Note: the PDK is modified. The flow below ran on IHP SG13G2 with a modified .lib file, in which the cells' delays, pin capacitances and power were randomly rescaled. The results are therefore not those of the original IHP SG13G2. The other PDK files (.lef, .gds, wire RC) are unchanged.

[src/rtl/sisc_pkg.sv]
// Shared SISC definitions: default bus widths, counter width, memory-arbiter state
// and owner encodings.
package sisc_pkg;

    localparam int unsigned ADDR_W = 16;
    localparam int unsigned DATA_W = 32;
    // Wide enough for MEM_LAT-1 and MAX_DATA_RUN (both at most 15).
    localparam int unsigned CNT_W  = 4;

    typedef enum logic [1:0] {
        ARB_IDLE,
        ARB_ACCESS,
        ARB_RESP
    } arb_state_t;

    typedef enum logic {
        OWN_IF = 1'b0,
        OWN_DM = 1'b1
    } owner_t;

endpackage

[src/rtl/arb_prio.sv]
// Grant selection for mem_arb (purely combinational).
//   if_req_i, dm_req_i : pending requests
//   run_cnt_i          : consecutive contended data grants so far
//   owner_o            : winning requester
//   grant_valid_o      : at least one request is pending
//   contended_o        : both requests are pending
module arb_prio #(
    parameter int unsigned MAX_DATA_RUN = 4
) (
    input  logic                        if_req_i,
    input  logic                        dm_req_i,
    input  logic [sisc_pkg::CNT_W-1:0]  run_cnt_i,
    output sisc_pkg::owner_t            owner_o,
    output logic                        grant_valid_o,
    output logic                        contended_o
);
    import sisc_pkg::*;

    always_comb begin
        owner_o       = OWN_IF;
        grant_valid_o = if_req_i | dm_req_i;
        contended_o   = if_req_i & dm_req_i;
        if (contended_o) begin
            // Data wins until it has used up its run, then fetch gets one slot.
            owner_o = (run_cnt_i == CNT_W'(MAX_DATA_RUN)) ? OWN_IF : OWN_DM;
        end else if (dm_req_i) begin
            owner_o = OWN_DM;
        end
    end

endmodule

[src/rtl/mem_arb.sv]
// Single-port memory arbiter sharing one memory between instruction fetch and
// data access. Each access holds mem_en for MEM_LAT cycles, then pulses the
// owner's rdy for one cycle, then spends one mandatory idle cycle.
//   clk, rst_f                              : clock, async active-low reset
//   if_req/if_addr -> if_rdy/if_rdata       : fetch port
//   dm_req/dm_we/dm_addr/dm_wdata
//                  -> dm_rdy/dm_rdata       : data port
//   mem_en/mem_we/mem_addr/mem_wdata,
//   mem_rdata                               : memory side
//   busy                                    : arbiter not idle
module mem_arb #(
    parameter int unsigned ADDR_W       = sisc_pkg::ADDR_W,
    parameter int unsigned DATA_W       = sisc_pkg::DATA_W,
    parameter int unsigned MEM_LAT      = 2,
    parameter int unsigned MAX_DATA_RUN = 4
) (
    input  logic              clk,
    input  logic              rst_f,
    input  logic              if_req,
    input  logic [ADDR_W-1:0] if_addr,
    output logic              if_rdy,
    output logic [DATA_W-1:0] if_rdata,
    input  logic              dm_req,
    input  logic              dm_we,
    input  logic [ADDR_W-1:0] dm_addr,
    input  logic [DATA_W-1:0] dm_wdata,
    output logic              dm_rdy,
    output logic [DATA_W-1:0] dm_rdata,
    output logic              mem_en,
    output logic              mem_we,
    output logic [ADDR_W-1:0] mem_addr,
    output logic [DATA_W-1:0] mem_wdata,
    input  logic [DATA_W-1:0] mem_rdata,
    output logic              busy
);
    import sisc_pkg::*;

    arb_state_t        state_q, state_d;
    logic [CNT_W-1:0]  cnt_q, cnt_d;
    logic [CNT_W-1:0]  run_cnt_q, run_cnt_d;
    owner_t            owner_q, owner_d;
    logic [ADDR_W-1:0] addr_q, addr_d;
    logic              we_q, we_d;
    logic [DATA_W-1:0] wdata_q, wdata_d;
    logic [DATA_W-1:0] if_rdata_q, if_rdata_d;
    logic [DATA_W-1:0] dm_rdata_q, dm_rdata_d;

    owner_t            grant_owner;
    logic              grant_valid;
    logic              contended;

    arb_prio #(
        .MAX_DATA_RUN (MAX_DATA_RUN)
    ) u_arb_prio (
        .if_req_i      (if_req),
        .dm_req_i      (dm_req),
        .run_cnt_i     (run_cnt_q),
        .owner_o       (grant_owner),
        .grant_valid_o (grant_valid),
        .contended_o   (contended)
    );

    always_comb begin
        state_d    = state_q;
        cnt_d      = cnt_q;
        run_cnt_d  = run_cnt_q;
        owner_d    = owner_q;
        addr_d     = addr_q;
        we_d       = we_q;
        wdata_d    = wdata_q;
        if_rdata_d = if_rdata_q;
        dm_rdata_d = dm_rdata_q;

        unique case (state_q)
            ARB_IDLE: begin
                if (grant_valid) begin
                    owner_d = grant_owner;
                    cnt_d   = CNT_W'(MEM_LAT - 1);
                    state_d = ARB_ACCESS;
                    if (grant_owner == OWN_DM) begin
                        addr_d    = dm_addr;
                        we_d      = dm_we;
                        wdata_d   = dm_wdata;
                        run_cnt_d = contended ? run_cnt_q + 1'b1 : '0;
                    end else begin
                        addr_d    = if_addr;
                        we_d      = 1'b0;
                        run_cnt_d = '0;
                    end
                end
            end
            ARB_ACCESS: begin
                if (cnt_q == '0) begin
                    // we_q is never set for fetch, so this covers every read.
                    if (!we_q) begin
                        if (owner_q == OWN_IF) begin
                            if_rdata_d = mem_rdata;
                        end else begin
                            dm_rdata_d = mem_rdata;
                        end
                    end
                    state_d = ARB_RESP;
                end else begin
                    cnt_d = cnt_q - 1'b1;
                end
            end
            ARB_RESP: begin
                state_d = ARB_IDLE;
            end
            default: begin
                state_d = ARB_IDLE;
            end
        endcase
    end

    always_ff @(posedge clk or negedge rst_f) begin
        if (!rst_f) begin
            state_q    <= ARB_IDLE;
            cnt_q      <= '0;
            run_cnt_q  <= '0;
            owner_q    <= OWN_IF;
            addr_q     <= '0;
            we_q       <= 1'b0;
            wdata_q    <= '0;
            if_rdata_q <= '0;
            dm_rdata_q <= '0;
        end else begin
            state_q    <= state_d;
            cnt_q      <= cnt_d;
            run_cnt_q  <= run_cnt_d;
            owner_q    <= owner_d;
            addr_q     <= addr_d;
            we_q       <= we_d;
            wdata_q    <= wdata_d;
            if_rdata_q <= if_rdata_d;
            dm_rdata_q <= dm_rdata_d;
        end
    end

    // Outputs decode only state and latched registers, never requester inputs.
    always_comb begin
        mem_en    = (state_q == ARB_ACCESS);
        mem_we    = mem_en & (owner_q == OWN_DM) & we_q;
        mem_addr  = addr_q;
        mem_wdata = wdata_q;
        if_rdy    = (state_q == ARB_RESP) & (owner_q == OWN_IF);
        dm_rdy    = (state_q == ARB_RESP) & (owner_q == OWN_DM);
        busy      = (state_q != ARB_IDLE);
        if_rdata  = if_rdata_q;
        dm_rdata  = dm_rdata_q;
    end

endmodule

[config.mk]
export PLATFORM = ihp-sg13g2
export DESIGN_NAME = mem_arb
export DESIGN_NICKNAME = d
export VERILOG_FILES = /design/src/rtl/sisc_pkg.sv /design/src/rtl/arb_prio.sv /design/src/rtl/mem_arb.sv
export SDC_FILE = /design/constraint.sdc
export NUM_CORES = 1
export LEC_CHECK = 0
export BUFFER_PORTS_ARGS = -buffer_cell sg13g2_buf_2
export CORE_ASPECT_RATIO = 0.9
export CORE_UTILIZATION = 40
export DETAILED_ROUTE_END_ITERATION = 6
export GPL_ROUTABILITY_DRIVEN = 0
export LIB_FILES = /design/modified/sg13g2_stdcell_typ_1p20V_25C.lib
export PLACE_DENSITY = 0.68
export SLEW_MARGIN = 25
export SYNTH_ARGS = -nofsm -noshare
export SYNTH_HDL_FRONTEND = slang
export SYNTH_SLANG_ARGS = --single-unit
[constraint.sdc]
create_clock -name clk -period 0.8 [get_ports clk]
set_clock_uncertainty 0.15 [all_clocks]
set_input_delay 0.16 -clock clk [delete_from_list [all_inputs] [get_ports clk]]
set_output_delay 0.16 -clock clk [all_outputs]
set_load 0.1 [all_outputs]
[ihp-sg13g2_excerpts/config.mk]
# From ihp-sg13g2/config.mk (excerpt)
# The design's config.mk overrides what is set with ?=.
export DONT_USE_CELLS += \
sg13g2_lgcp_1 \
sg13g2_sighold \
sg13g2_slgcp_1 \
sg13g2_dfrbp_2
export MIN_ROUTING_LAYER    ?= Metal2
export MAX_ROUTING_LAYER    ?= Metal5
[ihp-sg13g2_excerpts/tech.lef]
# From ihp-sg13g2/lef/sg13g2_tech.lef (excerpt)
LAYER Metal2
  TYPE ROUTING ;
  DIRECTION VERTICAL ;
  PITCH 0.48 ;
  WIDTH 0.20 ;
END Metal2
LAYER Metal3
  TYPE ROUTING ;
  DIRECTION HORIZONTAL ;
  PITCH 0.42 ;
  WIDTH 0.20 ;
END Metal3
LAYER Metal4
  TYPE ROUTING ;
  DIRECTION VERTICAL ;
  PITCH 0.48 ;
  WIDTH 0.20 ;
END Metal4
LAYER Metal5
  TYPE ROUTING ;
  DIRECTION HORIZONTAL ;
  PITCH 0.42 ;
  WIDTH 0.20 ;
END Metal5
# From ihp-sg13g2/lef/sg13g2_stdcell.lef (excerpt)
SITE CoreSite
  CLASS CORE ;
  SIZE 0.48 BY 3.78 ;
END CoreSite
[ihp-sg13g2_excerpts/setRC.tcl]
# From ihp-sg13g2/setRC.tcl (excerpt)
# kohm/um and pF/um, for estimates until the routed wires are extracted.
set_layer_rc -layer Metal2 -resistance 2.53519E-03 -capacitance 1.69121E-04
set_layer_rc -layer Metal3 -resistance 1.54329E-03 -capacitance 1.82832E-04
set_layer_rc -layer Metal4 -resistance 6.31424E-04 -capacitance 1.66454E-04
set_layer_rc -layer Metal5 -resistance 6.84051E-04 -capacitance 8.57431E-05
set_wire_rc -signal -resistance 2.07259E-03 -capacitance 1.73072E-04
set_wire_rc -clock -resistance 2.48603E-03 -capacitance 1.44812E-04
[ihp-sg13g2_excerpts/modified/cells.lib]
/* modified .lib: these are not the original PDK's values */
/* An excerpt, not the whole library; the values are the modified ones that the flow read. It holds,
   for a selection of cell families, the type with the most instances after synthesis of the first
   run. Some cells of the worst setup path after layout of the first run are included. Delay tables
   are given for some arcs of that path, cut to the rows and columns near its slews and loads.
   Further tables are examples, with their first few index points only. Everything else is left out.
   */
/* /design/modified/sg13g2_stdcell_typ_1p20V_25C.lib (modified) */
library (sg13g2_stdcell_typ_1p20V_25C) {
  delay_model : table_lookup;
  capacitive_load_unit (1,pf);
  leakage_power_unit : "1pW";
  time_unit : "1ns";
  voltage_unit : "1V";
  input_threshold_pct_fall : 50;
  input_threshold_pct_rise : 50;
  nom_voltage : 1.2;
  output_threshold_pct_fall : 50;
  output_threshold_pct_rise : 50;
  slew_lower_threshold_pct_fall : 20;
  slew_lower_threshold_pct_rise : 20;
  slew_upper_threshold_pct_fall : 80;
  slew_upper_threshold_pct_rise : 80;
  power_lut_template (POWER_7x7ds1) {
    variable_1 : input_transition_time;
    variable_2 : total_output_net_capacitance;
  }
  lu_table_template (TIMING_DELAY_7x7ds1) {
    variable_1 : input_net_transition;
    variable_2 : total_output_net_capacitance;
  }
  power_lut_template (passive_POWER_7x1ds1) {
    variable_1 : input_transition_time;
  }
  cell (sg13g2_a21o_1) {
    area : 12.7008;
    cell_leakage_power : 229.529;
    pin (X) {
      direction : "output";
      function : "((A1*A2)+B1)";
      max_capacitance : 0.3;
      timing () {
        related_pin : "A1";
        timing_sense : positive_unate;
        timing_type : combinational;
        cell_rise (TIMING_DELAY_7x7ds1) {
          index_1 ("0.0186, 0.0966, 0.174");
          index_2 ("0.001, 0.0234, 0.039");
          values ( \
            "0.0557304, 0.104507, 0.134876", \
            "0.0804837, 0.129347, 0.159701", \
            "0.0980262, 0.147664, 0.178042" \
          );
        }
      }
    }
    pin (A1) {
      direction : "input";
      capacitance : 0.00233712;
    }
    pin (A2) {
      direction : "input";
      capacitance : 0.00241431;
    }
    pin (B1) {
      direction : "input";
      capacitance : 0.0022632;
    }
  }
  cell (sg13g2_and2_1) {
    area : 9.072;
    cell_leakage_power : 195.406;
    pin (X) {
      direction : "output";
      function : "(A*B)";
      max_capacitance : 0.3;
    }
    pin (A) {
      direction : "input";
      capacitance : 0.00177979;
    }
    pin (B) {
      direction : "input";
      capacitance : 0.00177528;
    }
  }
  cell (sg13g2_and3_2) {
    area : 12.7008;
    pin (X) {
      direction : "output";
      function : "(A*B*C)";
      max_capacitance : 0.6;
      timing () {
        related_pin : "A";
        timing_sense : positive_unate;
        timing_type : combinational;
        cell_rise (TIMING_DELAY_7x7ds1) {
          index_1 ("0.0186, 0.0966, 0.174");
          index_2 ("0.001, 0.0468");
          values ( \
            "0.0997325, 0.178569", \
            "0.130551, 0.20998", \
            "0.154993, 0.235814" \
          );
        }
      }
    }
    pin (A) {
      direction : "input";
      capacitance : 0.00178812;
    }
    pin (B) {
      direction : "input";
      capacitance : 0.00176677;
    }
    pin (C) {
      direction : "input";
      capacitance : 0.00176949;
    }
  }
  cell (sg13g2_buf_2) {
    area : 9.072;
    cell_leakage_power : 150.682;
    pin (X) {
      direction : "output";
      function : "A";
      max_capacitance : 0.6;
      internal_power () {
        related_pin : "A";
        rise_power (POWER_7x7ds1) {
          index_1 ("0.0186, 0.0966");
          index_2 ("0.001, 0.0468");
          values ( \
            "0.00932501, 0.0102713", \
            "0.00907086, 0.00977702" \
          );
        }
      }
    }
    pin (A) {
      direction : "input";
      capacitance : 0.0017549;
    }
  }
  cell (sg13g2_buf_8) {
    area : 23.5872;
    pin (X) {
      direction : "output";
      function : "A";
      max_capacitance : 2.4;
      timing () {
        related_pin : "A";
        timing_sense : positive_unate;
        timing_type : combinational;
        cell_fall (TIMING_DELAY_7x7ds1) {
          index_1 ("0.0186, 0.0966, 0.174");
          index_2 ("0.001, 0.1872, 0.312");
          values ( \
            "0.0390853, 0.0797221, 0.101867", \
            "0.0621228, 0.10351, 0.125692", \
            "0.0774609, 0.120189, 0.142381" \
          );
        }
      }
    }
    pin (A) {
      direction : "input";
      capacitance : 0.00573907;
    }
  }
  cell (sg13g2_dfrbpq_1) {
    area : 48.9888;
    cell_leakage_power : 367.572;
    pin (Q) {
      direction : "output";
      function : "IQ";
      max_capacitance : 0.3;
    }
    pin (CLK) {
      direction : "input";
      capacitance : 0.00249271;
      internal_power () {
        rise_power (passive_POWER_7x1ds1) {
          index_1 ("0.0186, 0.0966");
          values ( \
            "0.00773276, 0.00746235" \
          );
        }
      }
    }
    pin (D) {
      direction : "input";
      capacitance : 0.00127766;
    }
    pin (RESET_B) {
      direction : "input";
      capacitance : 0.00457799;
    }
    ff (IQ,IQN) {
      clear : "RESET_B'";
      clocked_on : "CLK";
      next_state : "D";
    }
  }
  cell (sg13g2_dfrbpq_2) {
    area : 50.8032;
    pin (Q) {
      direction : "output";
      function : "IQ";
      max_capacitance : 0.6;
      timing () {
        related_pin : "CLK";
        timing_sense : non_unate;
        timing_type : rising_edge;
        cell_fall (TIMING_DELAY_7x7ds1) {
          index_1 ("0.0186, 0.0966");
          index_2 ("0.001, 0.0468");
          values ( \
            "0.103414, 0.142085", \
            "0.126711, 0.165338" \
          );
        }
      }
    }
    pin (CLK) {
      direction : "input";
      capacitance : 0.00250115;
    }
    pin (D) {
      direction : "input";
      capacitance : 0.00128095;
    }
    pin (RESET_B) {
      direction : "input";
      capacitance : 0.00461765;
    }
    ff (IQ,IQN) {
      clear : "RESET_B'";
      clocked_on : "CLK";
      next_state : "D";
    }
  }
  cell (sg13g2_inv_1) {
    area : 5.4432;
    cell_leakage_power : 42.8422;
    pin (Y) {
      direction : "output";
      function : "!(A)";
      max_capacitance : 0.3;
    }
    pin (A) {
      direction : "input";
      capacitance : 0.00243733;
    }
  }
  cell (sg13g2_inv_8) {
    area : 18.144;
    pin (Y) {
      direction : "output";
      function : "!(A)";
      max_capacitance : 2.4;
      timing () {
        related_pin : "A";
        timing_sense : negative_unate;
        timing_type : combinational;
        cell_rise (TIMING_DELAY_7x7ds1) {
          index_1 ("0.0186, 0.0966, 0.174");
          index_2 ("0.001, 0.1872");
          values ( \
            "0.0143719, 0.0744726", \
            "0.0264436, 0.111773", \
            "0.0322109, 0.141383" \
          );
        }
      }
    }
    pin (A) {
      direction : "input";
      capacitance : 0.0190831;
    }
  }
  cell (sg13g2_mux2_1) {
    area : 18.144;
    cell_leakage_power : 224.168;
    pin (X) {
      direction : "output";
      function : "(!S*A0)+(S*A1)";
      max_capacitance : 0.3;
      timing () {
        related_pin : "A0";
        timing_sense : positive_unate;
        timing_type : combinational;
        cell_rise (TIMING_DELAY_7x7ds1) {
          index_1 ("0.0186, 0.0966");
          index_2 ("0.001, 0.0234");
          values ( \
            "0.06221, 0.117818", \
            "0.0901744, 0.146045" \
          );
        }
      }
      internal_power () {
        related_pin : "S";
        rise_power (POWER_7x7ds1) {
          index_1 ("0.0186, 0.0966, 0.174");
          index_2 ("0.001, 0.0234");
          values ( \
            "0.00744295, 0.00775504", \
            "0.00736805, 0.00766432", \
            "0.00734247, 0.00758068" \
          );
        }
      }
    }
    pin (A0) {
      direction : "input";
      capacitance : 0.00183516;
    }
    pin (A1) {
      direction : "input";
      capacitance : 0.00190384;
    }
    pin (S) {
      direction : "input";
      capacitance : 0.0033332;
    }
  }
  cell (sg13g2_nand2_1) {
    area : 7.2576;
    cell_leakage_power : 87.7452;
    pin (Y) {
      direction : "output";
      function : "!(A*B)";
      max_capacitance : 0.3;
    }
    pin (A) {
      direction : "input";
      capacitance : 0.00216445;
    }
    pin (B) {
      direction : "input";
      capacitance : 0.00223359;
    }
  }
  cell (sg13g2_nand2b_2) {
    area : 14.5152;
    pin (Y) {
      direction : "output";
      function : "!(!A_N*B)";
      max_capacitance : 0.6;
      timing () {
        related_pin : "A_N";
        timing_sense : positive_unate;
        timing_type : combinational;
        cell_fall (TIMING_DELAY_7x7ds1) {
          index_1 ("0.0186, 0.0966");
          index_2 ("0.001, 0.0468, 0.078");
          values ( \
            "0.0707394, 0.158116, 0.214178", \
            "0.102805, 0.19037, 0.246505" \
          );
        }
      }
    }
    pin (A_N) {
      direction : "input";
      capacitance : 0.00164976;
    }
    pin (B) {
      direction : "input";
      capacitance : 0.00421174;
    }
  }
  cell (sg13g2_nor2_1) {
    area : 7.2576;
    cell_leakage_power : 116.922;
    pin (Y) {
      direction : "output";
      function : "!(A+B)";
      max_capacitance : 0.3;
      timing () {
        related_pin : "A";
        timing_sense : negative_unate;
        timing_type : combinational;
        cell_rise (TIMING_DELAY_7x7ds1) {
          index_1 ("0.0186, 0.0966");
          index_2 ("0.001, 0.0234");
          values ( \
            "0.0239103, 0.0985627", \
            "0.037398, 0.116303" \
          );
        }
      }
    }
    pin (A) {
      direction : "input";
      capacitance : 0.00200685;
    }
    pin (B) {
      direction : "input";
      capacitance : 0.00192658;
    }
  }
  cell (sg13g2_o21ai_1) {
    area : 9.072;
    cell_leakage_power : 182.362;
    pin (Y) {
      direction : "output";
      function : "!((A1+A2)*B1)";
      max_capacitance : 0.3;
      timing () {
        related_pin : "A1";
        timing_sense : negative_unate;
        timing_type : combinational;
        cell_rise (TIMING_DELAY_7x7ds1) {
          index_1 ("0.0186, 0.0966, 0.174");
          index_2 ("0.001, 0.0234, 0.039");
          values ( \
            "0.0380997, 0.127467, 0.188661", \
            "0.0543485, 0.145938, 0.207293", \
            "0.0649139, 0.161746, 0.223325" \
          );
        }
      }
    }
    pin (A1) {
      direction : "input";
      capacitance : 0.0030344;
    }
    pin (A2) {
      direction : "input";
      capacitance : 0.00300654;
    }
    pin (B1) {
      direction : "input";
      capacitance : 0.00288867;
    }
  }
  cell (sg13g2_or2_1) {
    area : 9.072;
    cell_leakage_power : 104.554;
    pin (X) {
      direction : "output";
      function : "(A+B)";
      max_capacitance : 0.3;
      timing () {
        related_pin : "A";
        timing_sense : positive_unate;
        timing_type : combinational;
        cell_rise (TIMING_DELAY_7x7ds1) {
          index_1 ("0.0186, 0.0966, 0.174");
          index_2 ("0.001, 0.0234");
          values ( \
            "0.0501664, 0.108883", \
            "0.0832421, 0.142425", \
            "0.104572, 0.164529" \
          );
        }
      }
    }
    pin (A) {
      direction : "input";
      capacitance : 0.00175281;
    }
    pin (B) {
      direction : "input";
      capacitance : 0.00163096;
    }
  }
}
Results with the modified .lib:
## Yosys cells after proc, flatten, opt, wreduce, memory -nomap -nowiden

Index checks and enable logic that the tools add are counted.

- Output and inout port bits: 117
- Word-level logic and storage cells: 48
- Register bits: 124

- Reductions and logical operators: 10
- Muxes and demuxes: 13
- Bitwise logic cells: 8
- Equal/unequal tests: 6
- Add/sub/neg operators: 2

Operators with widths:

| operator | count |
|---|---|
| two-way mux 16 bit | 1 |
| two-way mux 4 bit | 4 |
| case mux 4 bit (2 select lines) | 1 |
| AND reduction 4 bit | 2 |
| AND reduction 3 bit | 2 |
| AND 1 bit | 5 |
| adder 4 x 1 -> 4 bit, second input constant | 1 |
| equality test 4 x 3 -> 1 bit, second input constant | 1 |
| zero test 4 bit | 1 |
| two-way mux 1 bit | 4 |
| two-way mux 2 bit | 2 |
| inequality test 2 bit, second input constant | 2 |
| case mux 2 bit (2 select lines) | 1 |
| AND reduction 2 bit | 2 |
| nonzero test 2 bit | 2 |
| subtractor 4 x 1 -> 4 bit, second input constant | 1 |
| equality test 2 x 1 -> 1 bit, second input constant | 1 |
| equality test 2 bit, second input constant | 1 |
| zero test 2 bit | 1 |
| inequality test 2 x 1 -> 1 bit, second input constant | 1 |
| NOT 1 bit | 2 |
| bitwise OR 1 bit | 1 |

## Longest topological paths before layout

Gate-level depths: netlist of the first run.

- Depth in word-level cells: 4
- Mapped depth: 7
- Depth with buffers taken out: 5

## Modules after synthesis

A second synthesis of the first run with hierarchy kept.

- Cells, all modules: 336
- Area total of the unflattened synthesis: 9273.4 µm²

Modules (own cells, without submodules):

| module | times used | seq. area each (µm²) | cells an instance | area each (µm²) |
|---|---|---|---|---|
| mem_arb | 1 | 6074.6 | 331 | 9224.4 |
| arb_prio | 1 | 0.0 | 5 | 49.0 |

## Worst setup path after synthesis of the first run

Ideal clock, no wire load.

- Path kind: flip-flop to output port
- From: reg state_q[1]
- To: out mem_we
- Stages on the path, launching flop included: 4
- Required time: 490 ps
- Slack: -437 ps
- Arrival: 927 ps
- Path through: dfrbpq_1 -> nand2b_2 -> inv_1 -> and3_1

- Longest elaborated chain between the ends: 3

RTL lines:

| what | line | source |
|---|---|---|
| start: declaration | mem_arb.sv:38 | `arb_state_t state_q, state_d;` |
| start signal: assignment | mem_arb.sv:128 | `state_q <= state_d;` |
| equality test 2 x 1 -> 1 bit | mem_arb.sv:142 | `mem_en = (state_q == ARB_ACCESS);` |
| via mem_en | mem_arb.sv:29 | `output logic mem_en,` |
| AND 1 bit (2 in series) | mem_arb.sv:143 | `mem_we = mem_en & (owner_q == OWN_DM) & we_q;` |
| end: declaration | mem_arb.sv:30 | `output logic mem_we,` |

The timed path passes the listed nets, and every way through them passes these cells.

## Final worst setup path of the first run

- From: reg state_q[1]
- To: out mem_we

- Longest elaborated chain between the ends: 3

RTL lines:

| what | line |
|---|---|
| equality test 2 x 1 -> 1 bit | mem_arb.sv:142 |
| AND 1 bit (2 in series) | mem_arb.sv:143 |

Every way passes these cells.

## Cells and area after synthesis of the first run, for the excerpt's cell types

Cells by type:

| cell | count | area (µm²) |
|---|---|---|
| mux2_1 | 129 | 2340.6 |
| dfrbpq_1 | 124 | 6074.6 |
| nand2_1 | 10 | 72.6 |
| buf_2 | 9 | 81.6 |
| o21ai_1 | 8 | 72.6 |
| nor2_1 | 7 | 50.8 |
| or2_1 | 5 | 45.4 |
| inv_1 | 4 | 21.8 |
| buf_8 | 3 | 70.8 |
| a21o_1 | 2 | 25.4 |
| and2_1 | 2 | 18.1 |
| nand2b_2 | 1 | 14.5 |
| types not in the excerpt (13) | 25 | 257.6 |
| total | 329 | 9146.4 |

## Cell delays on the worst setup path of the routed design of the first run

Extracted parasitics: loads include the wires, and delays are computed at the effective capacitance, not at the whole load.

- Path kind: flip-flop to output port
- Clock arrival at the launching flip-flop: 0.1786 ns

Arc by arc:

| cell | arc | edges | wire delay to the input (ns) | input transition (ns) | output load (pF) | cell delay (ns) |
|---|---|---|---|---|---|---|
| dfrbpq_2 | CLK -> Q | rise -> fall | 0.0000 | 0.0145 | 0.0072 | 0.1074 |
| nand2b_2 | A_N -> Y | fall -> fall | 0.0000 | 0.0158 | 0.0099 | 0.0866 |
| buf_8 | A -> X | fall -> fall | 0.0001 | 0.0366 | 0.0218 | 0.0489 |
| inv_8 | A -> Y | fall -> rise | 0.0002 | 0.0148 | 0.0048 | 0.0150 |
| and3_2 | A -> X | rise -> rise | 0.0000 | 0.0087 | 0.0150 | 0.1197 |
| buf_16 | A -> X | rise -> rise | 0.0002 | 0.0488 | 0.1066 | 0.0553 |

- Arrival: 0.6150 ns
- Required time: 0.4900 ns
- Slack: -0.1250 ns

Results with the modified .lib:
==> results of run 1 <==
-- power by group --
group / switching [uW] / total (uW) / internal [uW]
registers: 889 / 9710 / 8820
clock network: 1920 / 7750 / 5830
logic: 12600 / 18000 / 5490
total: 15400 / 35500 / 20100
-- cells in the mapped netlist --
master / n
a21o_1: 2
dfrbpq_1: 124
buf_8: 3
a22oi_1: 1
or2_1: 5
nand2b_1: 1
nand3b_1: 2
nand2_2: 1
a21oi_1: 2
buf_4: 1
nand3_1: 3
nor2_1: 7
nand2_1: 10
buf_2: 9
nor4_1: 2
o21ai_1: 8
inv_1: 4
nor4_2: 1
and2_1: 2
nor2b_1: 4
mux2_1: 129
and3_1: 1
nand2b_2: 1
nor3_1: 3
buf_1: 3
-- kinds of logic after synthesis --
family,Yosys count,synth area share [%]
flops,124,66.42
buf+inv,20,2.301
mux,129,25.59
compound gates,13,1.388
simple gates,43,4.305
-- registers in the layout, indices dropped and copies added, names as in the netlist --
register   cells
cnt_q          4
dm_rdata      32
if_rdata      32
mem_addr      16
mem_wdata     32
owner_q        1
run_cnt_q      4
state_q        2
we_q           1
-- worst max path at each step --
stage | from | to | slack [ps]
2_1_floorplan | state_q[1]$_DFFE_PN0P_ | mem_we | -70
4_1_cts | state_q[1]$_DFFE_PN0P_ | mem_we | -130
5_1_grt | state_q[1]$_DFFE_PN0P_ | dm_rdata[10]$_DFFE_PN0P_ | -180
3_3_place_gp | if_req | mem_addr[14]$_DFFE_PN0P_ | -90
3_5_place_dp | if_req | mem_addr[13]$_DFFE_PN0P_ | -120
6_report | state_q[1]$_DFFE_PN0P_ | mem_we | -130
-- worst min-delay path: stages --
cell	delay, ps
buf_2	30
mux2_1	60
mux2_1	60
-- routing by layer --
metal	vias to the layer above	routed length (um)
Metal1	2112	-
Metal2	1867	13960
Metal3	32	9347
Metal4	0	183
Metal5	-	0
-- area by class of cell --
class | instances | area share (%)
Sequential cell | 124 | 39.98
Timing Repair Buffer | 384 | 30.50
Inverter | 4 | 0.2268
Multi-Input combinational cell | 185 | 19.01
Clock buffer | 53 | 10.28
-- layout by cell type (no fill, tap or decap), types with 6 or more instances in the layout --
cell	count
buf_1	38
buf_16	27
buf_2	244
buf_4	6
buf_8	56
dfrbpq_1	122
dlygate4sd3_1	66
mux2_1	129
nand2_1	10
o21ai_1	8
-- through the flow --
step,TNS [ps],power [uW],std cells
final,-6756,35500,750
after global routing,-12650,36740,750
after CTS,-1785,34680,737
after detailed placement,-6383,25770,607
after global placement,-4733,25590,607
after floorplan,-65.47,22270,329
-- repair_timing --
item,in CTS,in global routing
pin swaps,3,5
hold endpoints to repair,98,0
endpoints found under the setup margin,108,126
setup buffers,12,13
hold buffers,66,0
gates resized for setup,63,35
==> results_dict.tcl, run 1 <==
set metrics [dict create \
    cpLargestDelayFamily "simple AND/OR/NAND/NOR gates" \
    setup_viol 115 \
    crit_path_max_incr_delay_ps 120 \
    cts_max_level 5 \
    vdd_drop_max_uv 27540 \
    status "finished, violations left" \
    crit_cells 5 \
    routed_wl_mm 23.49 \
    fmax_ghz 1.081 \
    hold_violations 0 \
    period_needed_ps 925.0 \
    cts.sinks 124 \
    cap_violations 0 \
    layout_setup_ws_ps -125.0 \
    crit_slowest_cell "and3_2" \
    busiest_layer "Metal2" \
    end_kind "output pin" \
    min_from "if_addr[10]" \
    clock_path_buffers 3 \
    drive_gt1_share_pct 46.00 \
    grt_setup_unrepaired "yes" \
    use_metal2_pct 23.46 \
    netlist.area_leader.share_pct 66.42 \
    finish.utilization_pct 68.42 \
    min_path_cells 3 \
    worstSetupStartpointType "flip-flop" \
    design_area_sq_um 15200 \
    grt_max_degree 17 \
    grt_pass1_vias 4426 \
    place_hpwl_mm 16.08 \
    cp_num_buf_inv 3 \
    ys_seq_area_share_pct 66.42 \
    synth_area_per_cell_sq_um 27.80 \
    rows 37 \
    ant_nets 0 \
    place_area_sq_um 11560 \
    vias 4011 \
    synth_area_leaders "dfrbpq_1 66%, mux2_1 26%, buf_2 0.89%, nand2_1 0.79%, o21ai_1 0.79%" \
    n_antenna_cell 0 \
    grt_overflow 0 \
    synth-warning-count 1 \
    die_h_um 178.5 \
    cp.arrival_ps 620 \
    coreArea_sq_um 22220 \
    use_metal3_pct 12.61 \
    grt_usage_pct 8.758 \
    worst_slew_pin_slew_ps 145.1 \
    p_leak_uw 0.5003 \
    synth_cells 329 \
    clk_pin_slew_ps 10 \
    r2r_slack_ps -130 \
    start_util_pct 41.16 \
    r2r_cells 8 \
    worstPathRequired_ps 490 \
    pin_count 218 \
    synth_seq_cells 124 \
    slew_headroom_pct 94.21 \
    drv_slew 0 \
    holdPathEnd "mem_addr[10]$_DFFE_PN0P_" \
    nFillCells 917 \
    seq_area_sq_um 6078 \
    avgRoutedWirePerCell_um 31.32 \
    use_metal4_pct 0.08978 \
    grt_pass1_wl_mm 33.74 \
    die_area_sq_um 34690 \
    r2r-start "state_q[1]$_DFFE_PN0P_" \
    worstPathCellList "nand2b_2, buf_8, inv_8, and3_2, buf_16" \
    multi_input_area_sq_um 2890 \
    crit_type "flip-flop to output pin" \
    pre_cts_slack_ps -123.9 \
    r2r-end "dm_rdata[20]$_DFFE_PN0P_" \
    layout-area-overhead-vs-synth_pct 66.22 \
    syn_nets 430 \
    antenna_found_initial 0 \
    powerDensity_nw_per_um2 2335 \
    viasPerCell 5.348 \
    drv_fanout 1 \
    cp_max_fo 3 \
    drc 0 \
    tapCellCount 0 \
    yosysUniqueCellTypes 25 \
    cts_tree "done" \
    fin_nets 849 \
    synth_largest_area_cell "dfrbpq_1" \
    cts_buffers 49 \
    period_share_pct 115.6 \
    violations "max-fanout violations, negative setup slack" \
    hold_path_class "input port to flip-flop" \
    netlist_area_sq_um 9146 \
    cts_root_buf "buf_8" \
    dr.first_iter.drc_count 104 \
    whs_ps 22.99 \
    dieWidth_um 194.4 \
    dr.pass1.iters 5 \
    worstSkewPairLatency_ps 180 \
    port_buffers 217 \
]
(Power assumes the default switching activity.)
==> run 2, diff against run 1 <==
--- a/config.mk
+++ b/config.mk
@@ -11,7 +11,7 @@
 export DETAILED_ROUTE_END_ITERATION = 6
 export GPL_ROUTABILITY_DRIVEN = 0
 export LIB_FILES = /design/modified/sg13g2_stdcell_typ_1p20V_25C.lib
-export PLACE_DENSITY = 0.68
+export PLACE_DENSITY = 0.65
 export SLEW_MARGIN = 25
 export SYNTH_ARGS = -nofsm -noshare
 export SYNTH_HDL_FRONTEND = slang
==> constraint.sdc (replaced) <==
create_clock -name clk -period 0.9 [get_ports clk]
set_clock_uncertainty 0.15 [all_clocks]
set_input_delay 0.18 -clock clk [delete_from_list [all_inputs] [get_ports clk]]
set_output_delay 0.18 -clock clk [all_outputs]
set_load 0.1 [all_outputs]
Results with the modified .lib:
==> run 2 against run 1 <==
  * The flow still finishes with violations (max-fanout violations, negative setup slack)
  * Via count fell by 4.7%
  * Non-clock buffer count is 24 lower
  * Highest routed layer unchanged
  * Setup slack improved by 89 ps
  * Clock-buffer cell count stayed put
  * First-iteration DRC count grew 48%
  * Largest cell class unchanged
==> results_dict.tcl, run 2 (synthesis gave the netlist of run 1 again) <==
set metrics [dict create \
    hold_violations 0 \
    vias 3821 \
    whs_ps 24.45 \
    r2r_cells 6 \
    grt_pass1_vias 4323 \
    die_area_sq_um 34690 \
    port_buffers 217 \
    crit_type "flip-flop to output pin" \
    r2r_slack_ps 40 \
    drive_gt1_share_pct 41.74 \
    vdd_drop_max_uv 26360 \
    clk_pin_slew_ps 10 \
    fin_nets 825 \
    routed_wl_mm 21.60 \
    layout-area-overhead-vs-synth_pct 56.69 \
    die_h_um 178.5 \
    violations "max-fanout violations, negative setup slack" \
    worst_slew_pin_slew_ps 139.0 \
    post-place-cells 587 \
    p_leak_uw 0.5179 \
    period_share_pct 104.0 \
    cts_root_buf "buf_8" \
    metal3_length_mm 8.975 \
    dr.pass1.iters 4 \
    n_antenna_cell 0 \
    pin_count 218 \
    setup_viol 1 \
    viasPerCell 5.263 \
    cp.arrival_ps 610 \
    clock_path_buffers 3 \
    r2r-start "cnt_q[3]$_DFFE_PN0P_" \
    worstPathCellList "nand2b_2, buf_2, inv_4, and3_2, buf_16" \
    worstSetupStartpointType "flip-flop" \
    worstSkewPairLatency_ps 180 \
    r2r-end "dm_rdata[7]$_DFFE_PN0P_" \
    cts.sinks 124 \
    routed.top_layer "Metal4" \
    powerDensity_nw_per_um2 2099 \
    tapCellCount 0 \
    layout_commonest_cell "buf_2" \
    cpLargestDelayFamily "simple AND/OR/NAND/NOR gates" \
    cp_num_buf_inv 3 \
    crit_cells 5 \
    layout_setup_ws_ps -36.36 \
    dr.first_iter.drc_count 154 \
    dieWidth_um 194.4 \
    final_cells 726 \
    grt_max_degree 17 \
    cts_tree "done" \
    pre_cts_slack_ps 2.151 \
    place_hpwl_mm 15.88 \
    coreArea_sq_um 22220 \
    grt_overflow 0 \
    drc 0 \
    rows 37 \
    drt-metal2-wl_mm 12.49 \
    period_needed_ps 936.4 \
    antenna_found_initial 0 \
    cts_buffers 49 \
    crit_slowest_cell "and3_2" \
    hold_path_class "input port to flip-flop" \
    drv_fanout 1 \
    cts_max_level 5 \
    tns_ps -36.36 \
    crit_path_max_incr_delay_ps 120 \
    dr_wl_metal4_um 134 \
    start_util_pct 41.16 \
    ant_nets 0 \
    min_path_cells 4 \
    status "finished, violations left" \
    crit_start "state_q[1]$_DFFE_PN0P_" \
    grt_pass1_wl_mm 31.62 \
    finish.utilization_pct 64.50 \
    end_kind "output pin" \
    nFillCells 1007 \
    layout_common_cells "234 x buf_2, 129 x mux2_1, 121 x dfrbpq_1, 67 x dlygate4sd3_1, 51 x buf_1" \
    cp-endpoint "mem_we" \
    cap_violations 0 \
    grt_usage_pct 8.010 \
    slew_headroom_pct 94.46 \
    grt_setup_unrepaired "yes" \
    worstPathRequired_ps 570 \
    fmax_ghz 1.068 \
    avgRoutedWirePerCell_um 29.75 \
    drv_slew 0 \
    cp_max_fo 3 \
]
## run 2: area by class of cell
class	instances	area [sq um]	area share, %
repair buffers	360	3801	26.52
inverters	4	27.22	0.1899
multi-input cells	185	2861	19.96
clock buffers	53	1562	10.90
flip-flops and latches	124	6080	42.42
## run 2: layer usage
layer / track usage, % / vias up
Metal3: 12.21 / 8
Metal2: 20.67 / 1752
Metal5: 0 / -
Metal4: 0 / 0
Metal1: - / 2061
## run 2: worst min-delay path by stage
| stage | slack (ps) | to | from |
|---|---|---|---|
| floorplan | 9 | cnt_q[3]$_DFFE_PN0P_ | cnt_q[3]$_DFFE_PN0P_ |
| global placement | 20 | cnt_q[3]$_DFFE_PN0P_ | cnt_q[3]$_DFFE_PN0P_ |
| detailed placement | 20 | cnt_q[3]$_DFFE_PN0P_ | cnt_q[3]$_DFFE_PN0P_ |
| CTS | 10 | run_cnt_q[0]$_DFFE_PN0P_ | if_req |
| global route | 20 | run_cnt_q[0]$_DFFE_PN0P_ | if_req |
| finish | 20 | run_cnt_q[0]$_DFFE_PN0P_ | if_req |
## run 2: report_power, final
part | internal (uW) | switching, uW
sequential | 7840 | 806
clock | 5190 | 1700
combinational | 3740 | 10800
## run 2: what timing repair did
item	in CTS	in global routing
setup buffers	5	15
endpoints found under the setup margin	4	77
endpoints found under the hold margin	101	0
hold buffers	67	0
pin swaps	0	4
gates resized for setup	12	18
## run 2: metrics by stage
step | total power [uW] | cell area (sq um)
after detailed placement | 22760 | 11370
after floorplan | 19750 | 9154
after global placement | 22620 | 11370
after CTS | 30050 | 14130
final | 30090 | 14330
after global routing | 31160 | 14330
## run 2: worst register-to-register path, delay by kind of cell, from the launching register on
kind,cells,stage delay (ps)
buf+inv,2,140
flops,1,110
mux,1,110
simple gates,3,280
==> run 3, diff against run 2 <==
--- a/config.mk
+++ b/config.mk
@@ -12,6 +12,7 @@
 export GPL_ROUTABILITY_DRIVEN = 0
 export LIB_FILES = /design/modified/sg13g2_stdcell_typ_1p20V_25C.lib
 export PLACE_DENSITY = 0.65
+export SKIP_CTS_REPAIR_TIMING = 1
 export SLEW_MARGIN = 25
 export SYNTH_ARGS = -nofsm -noshare
 export SYNTH_HDL_FRONTEND = slang
==> constraint.sdc (replaced) <==
create_clock -name clk -period 1.2 [get_ports clk]
set_clock_uncertainty 0.15 [all_clocks]
set_input_delay 0.24 -clock clk [delete_from_list [all_inputs] [get_ports clk]]
set_output_delay 0.24 -clock clk [all_outputs]
set_load 0.1 [all_outputs]
Results with the modified .lib:
==> run 3 against run 2 <==
  * The flow finishes with violations (max-fanout violations)
  * Global-route usage fell by 0.54 points
  * Core utilization fell by 6.4 points
  * Register-to-register slack improved by 160 ps
  * Total power fell by 27%
  * Setup slack improved by 140 ps
  * Cell area fell by 9.9%
  * First-iteration DRC count fell by 24%
  * Critical path type unchanged
  * Clock power fell by 25%
  * Sequential share of layout area rose by 4.6 points
  * Worst hold slack got worse by 0.56 ps
  * Non-clock buffer count fell by 93
==> results_dict.tcl, run 3 (synthesis gave the netlist of run 1 again) <==
set metrics [dict create \
    period_share_pct 91.07 \
    hold_violations 0 \
    grt_max_degree 17 \
    fin_nets 732 \
    antenna_found_initial 0 \
    drv_fanout 1 \
    vdd_drop_max_uv 15570 \
    drive_gt1_share_pct 43.60 \
    pin_count 218 \
    dieWidth_um 194.4 \
    drc 0 \
    grt_pass1_wl_mm 29.03 \
    worstPathRequired_ps 810 \
    clock_path_buffers 3 \
    worstPathCellList "nand2b_2, inv_2, and3_2, buf_2" \
    grt_setup_unrepaired "no" \
    ant_nets 0 \
    use_metal4_pct 0 \
    die_h_um 178.5 \
    rows 37 \
    cts.sinks 124 \
    setup_viol 0 \
    drv_slew 0 \
    cts_root_buf "buf_8" \
    p_leak_uw 0.5642 \
    routed_wl_mm 20.11 \
    crit_path_max_incr_delay_ps 130 \
    cp.arrival_ps 700 \
    seq_area_sq_um 6075 \
    use_metal3_pct 12.04 \
    tapCellCount 0 \
    layout_setup_ws_ps 107.1 \
    power_uw 22060 \
    cap_violations 0 \
    cts_max_level 5 \
    grt_overflow 0 \
    viasPerCell 5.536 \
    coreArea_sq_um 22220 \
    drt-metal2-wl_mm 11.19 \
    layout_commonest_cell "buf_2" \
    grt_pass1_vias 3986 \
    violations "max-fanout violations" \
    worstSetupStartpointType "flip-flop" \
    slew_headroom_pct 92.01 \
    r2r_cells 5 \
    hold_path_class "input port to flip-flop" \
    layout-area-overhead-vs-synth_pct 41.14 \
    pre_cts_slack_ps 146.2 \
    grt_usage_pct 7.466 \
    worstSkewPairLatency_ps 180 \
    fmax_ghz 0.9150 \
    start_util_pct 41.16 \
    powerDensity_nw_per_um2 1709 \
    avgRoutedWirePerCell_um 31.76 \
    dr.first_iter.drc_count 117 \
    die_area_sq_um 34690 \
    tns_ps 0 \
    end_kind "output pin" \
    n_antenna_cell 0 \
    vias 3504 \
    period_needed_ps 1093 \
    dr_wl_metal4_um 68 \
    crit_type "flip-flop to output pin" \
    min_path_cells 3 \
    worst_slew_pin_slew_ps 200.3 \
    design_area_sq_um 12910 \
    use_metal2_pct 18.44 \
    status "finished, violations left" \
    port_buffers 217 \
    metal3_length_mm 8.850 \
    nFillCells 1090 \
    cp_max_fo 6 \
    dr.pass1.iters 4 \
    place_hpwl_mm 15.77 \
    cts_tree "done" \
    busiest_layer "Metal2" \
    cts_buffers 49 \
    crit_slowest_cell "buf_2" \
    layout_common_cells "218 x buf_2, 129 x mux2_1, 124 x dfrbpq_1, 43 x buf_1, 33 x buf_8" \
    clk_pin_slew_ps 10 \
    multi_input_area_sq_um 2861 \
    place_area_sq_um 11250 \
]
## run 3: layout make-up
cell class / instances / area share [%]
flip-flops and latches: 124 / 47.06
multi-input cells: 185 / 22.16
repair buffers: 267 / 18.50
clock buffers: 53 / 12.10
inverters: 4 / 0.1827
## run 3: worst paths after layout
path                                              from                        to  slack (ps)
worst max-delay path            state_q[1]$_DFFE_PN0P_                    mem_we         110
worst min-delay path                             dm_we          we_q$_DFFE_PN0P_          20
worst max register to register  state_q[1]$_DFFE_PN0P_  dm_rdata[29]$_DFFE_PN0P_         200
worst min register to register    cnt_q[3]$_DFFE_PN0P_      cnt_q[3]$_DFFE_PN0P_          30
max in group asynchronous                        rst_f  if_rdata[24]$_DFFE_PN0P_         530
min in group asynchronous                        rst_f   dm_rdata[5]$_DFFE_PN0P_         130
## run 3: through the flow
step	utilization [%]	hold WS, ps	instances
after global routing	58.10	-0.5474	633
after floorplan	-	9.391	329
after CTS	57.65	15.00	627
after detailed placement	50.62	29.20	574
after global placement	50.62	19.33	574
final	58.10	23.89	633
## run 3: layer usage
layer   up-vias  share of wire (%)
Metal2     1619                 56
Metal5        -                  0
Metal1     1873                  -
Metal3       12                 44
Metal4        0               0.34
## run 3: worst max-delay path, delay by kind of cell, from the launching register on
kind | cells | cell delay, ps
and+or+nand+nor | 2 | 230
buffers and inverters | 2 | 180
DFF | 1 | 110
## run 3: power breakdown
| group | switching, uW | internal, uW | total [uW] |
|---|---|---|---|
| registers | 590 | 5870 | 6460 |
| clock network | 1250 | 3890 | 5140 |
| logic | 8030 | 2430 | 10500 |
| total | 9870 | 12200 | 22100 |
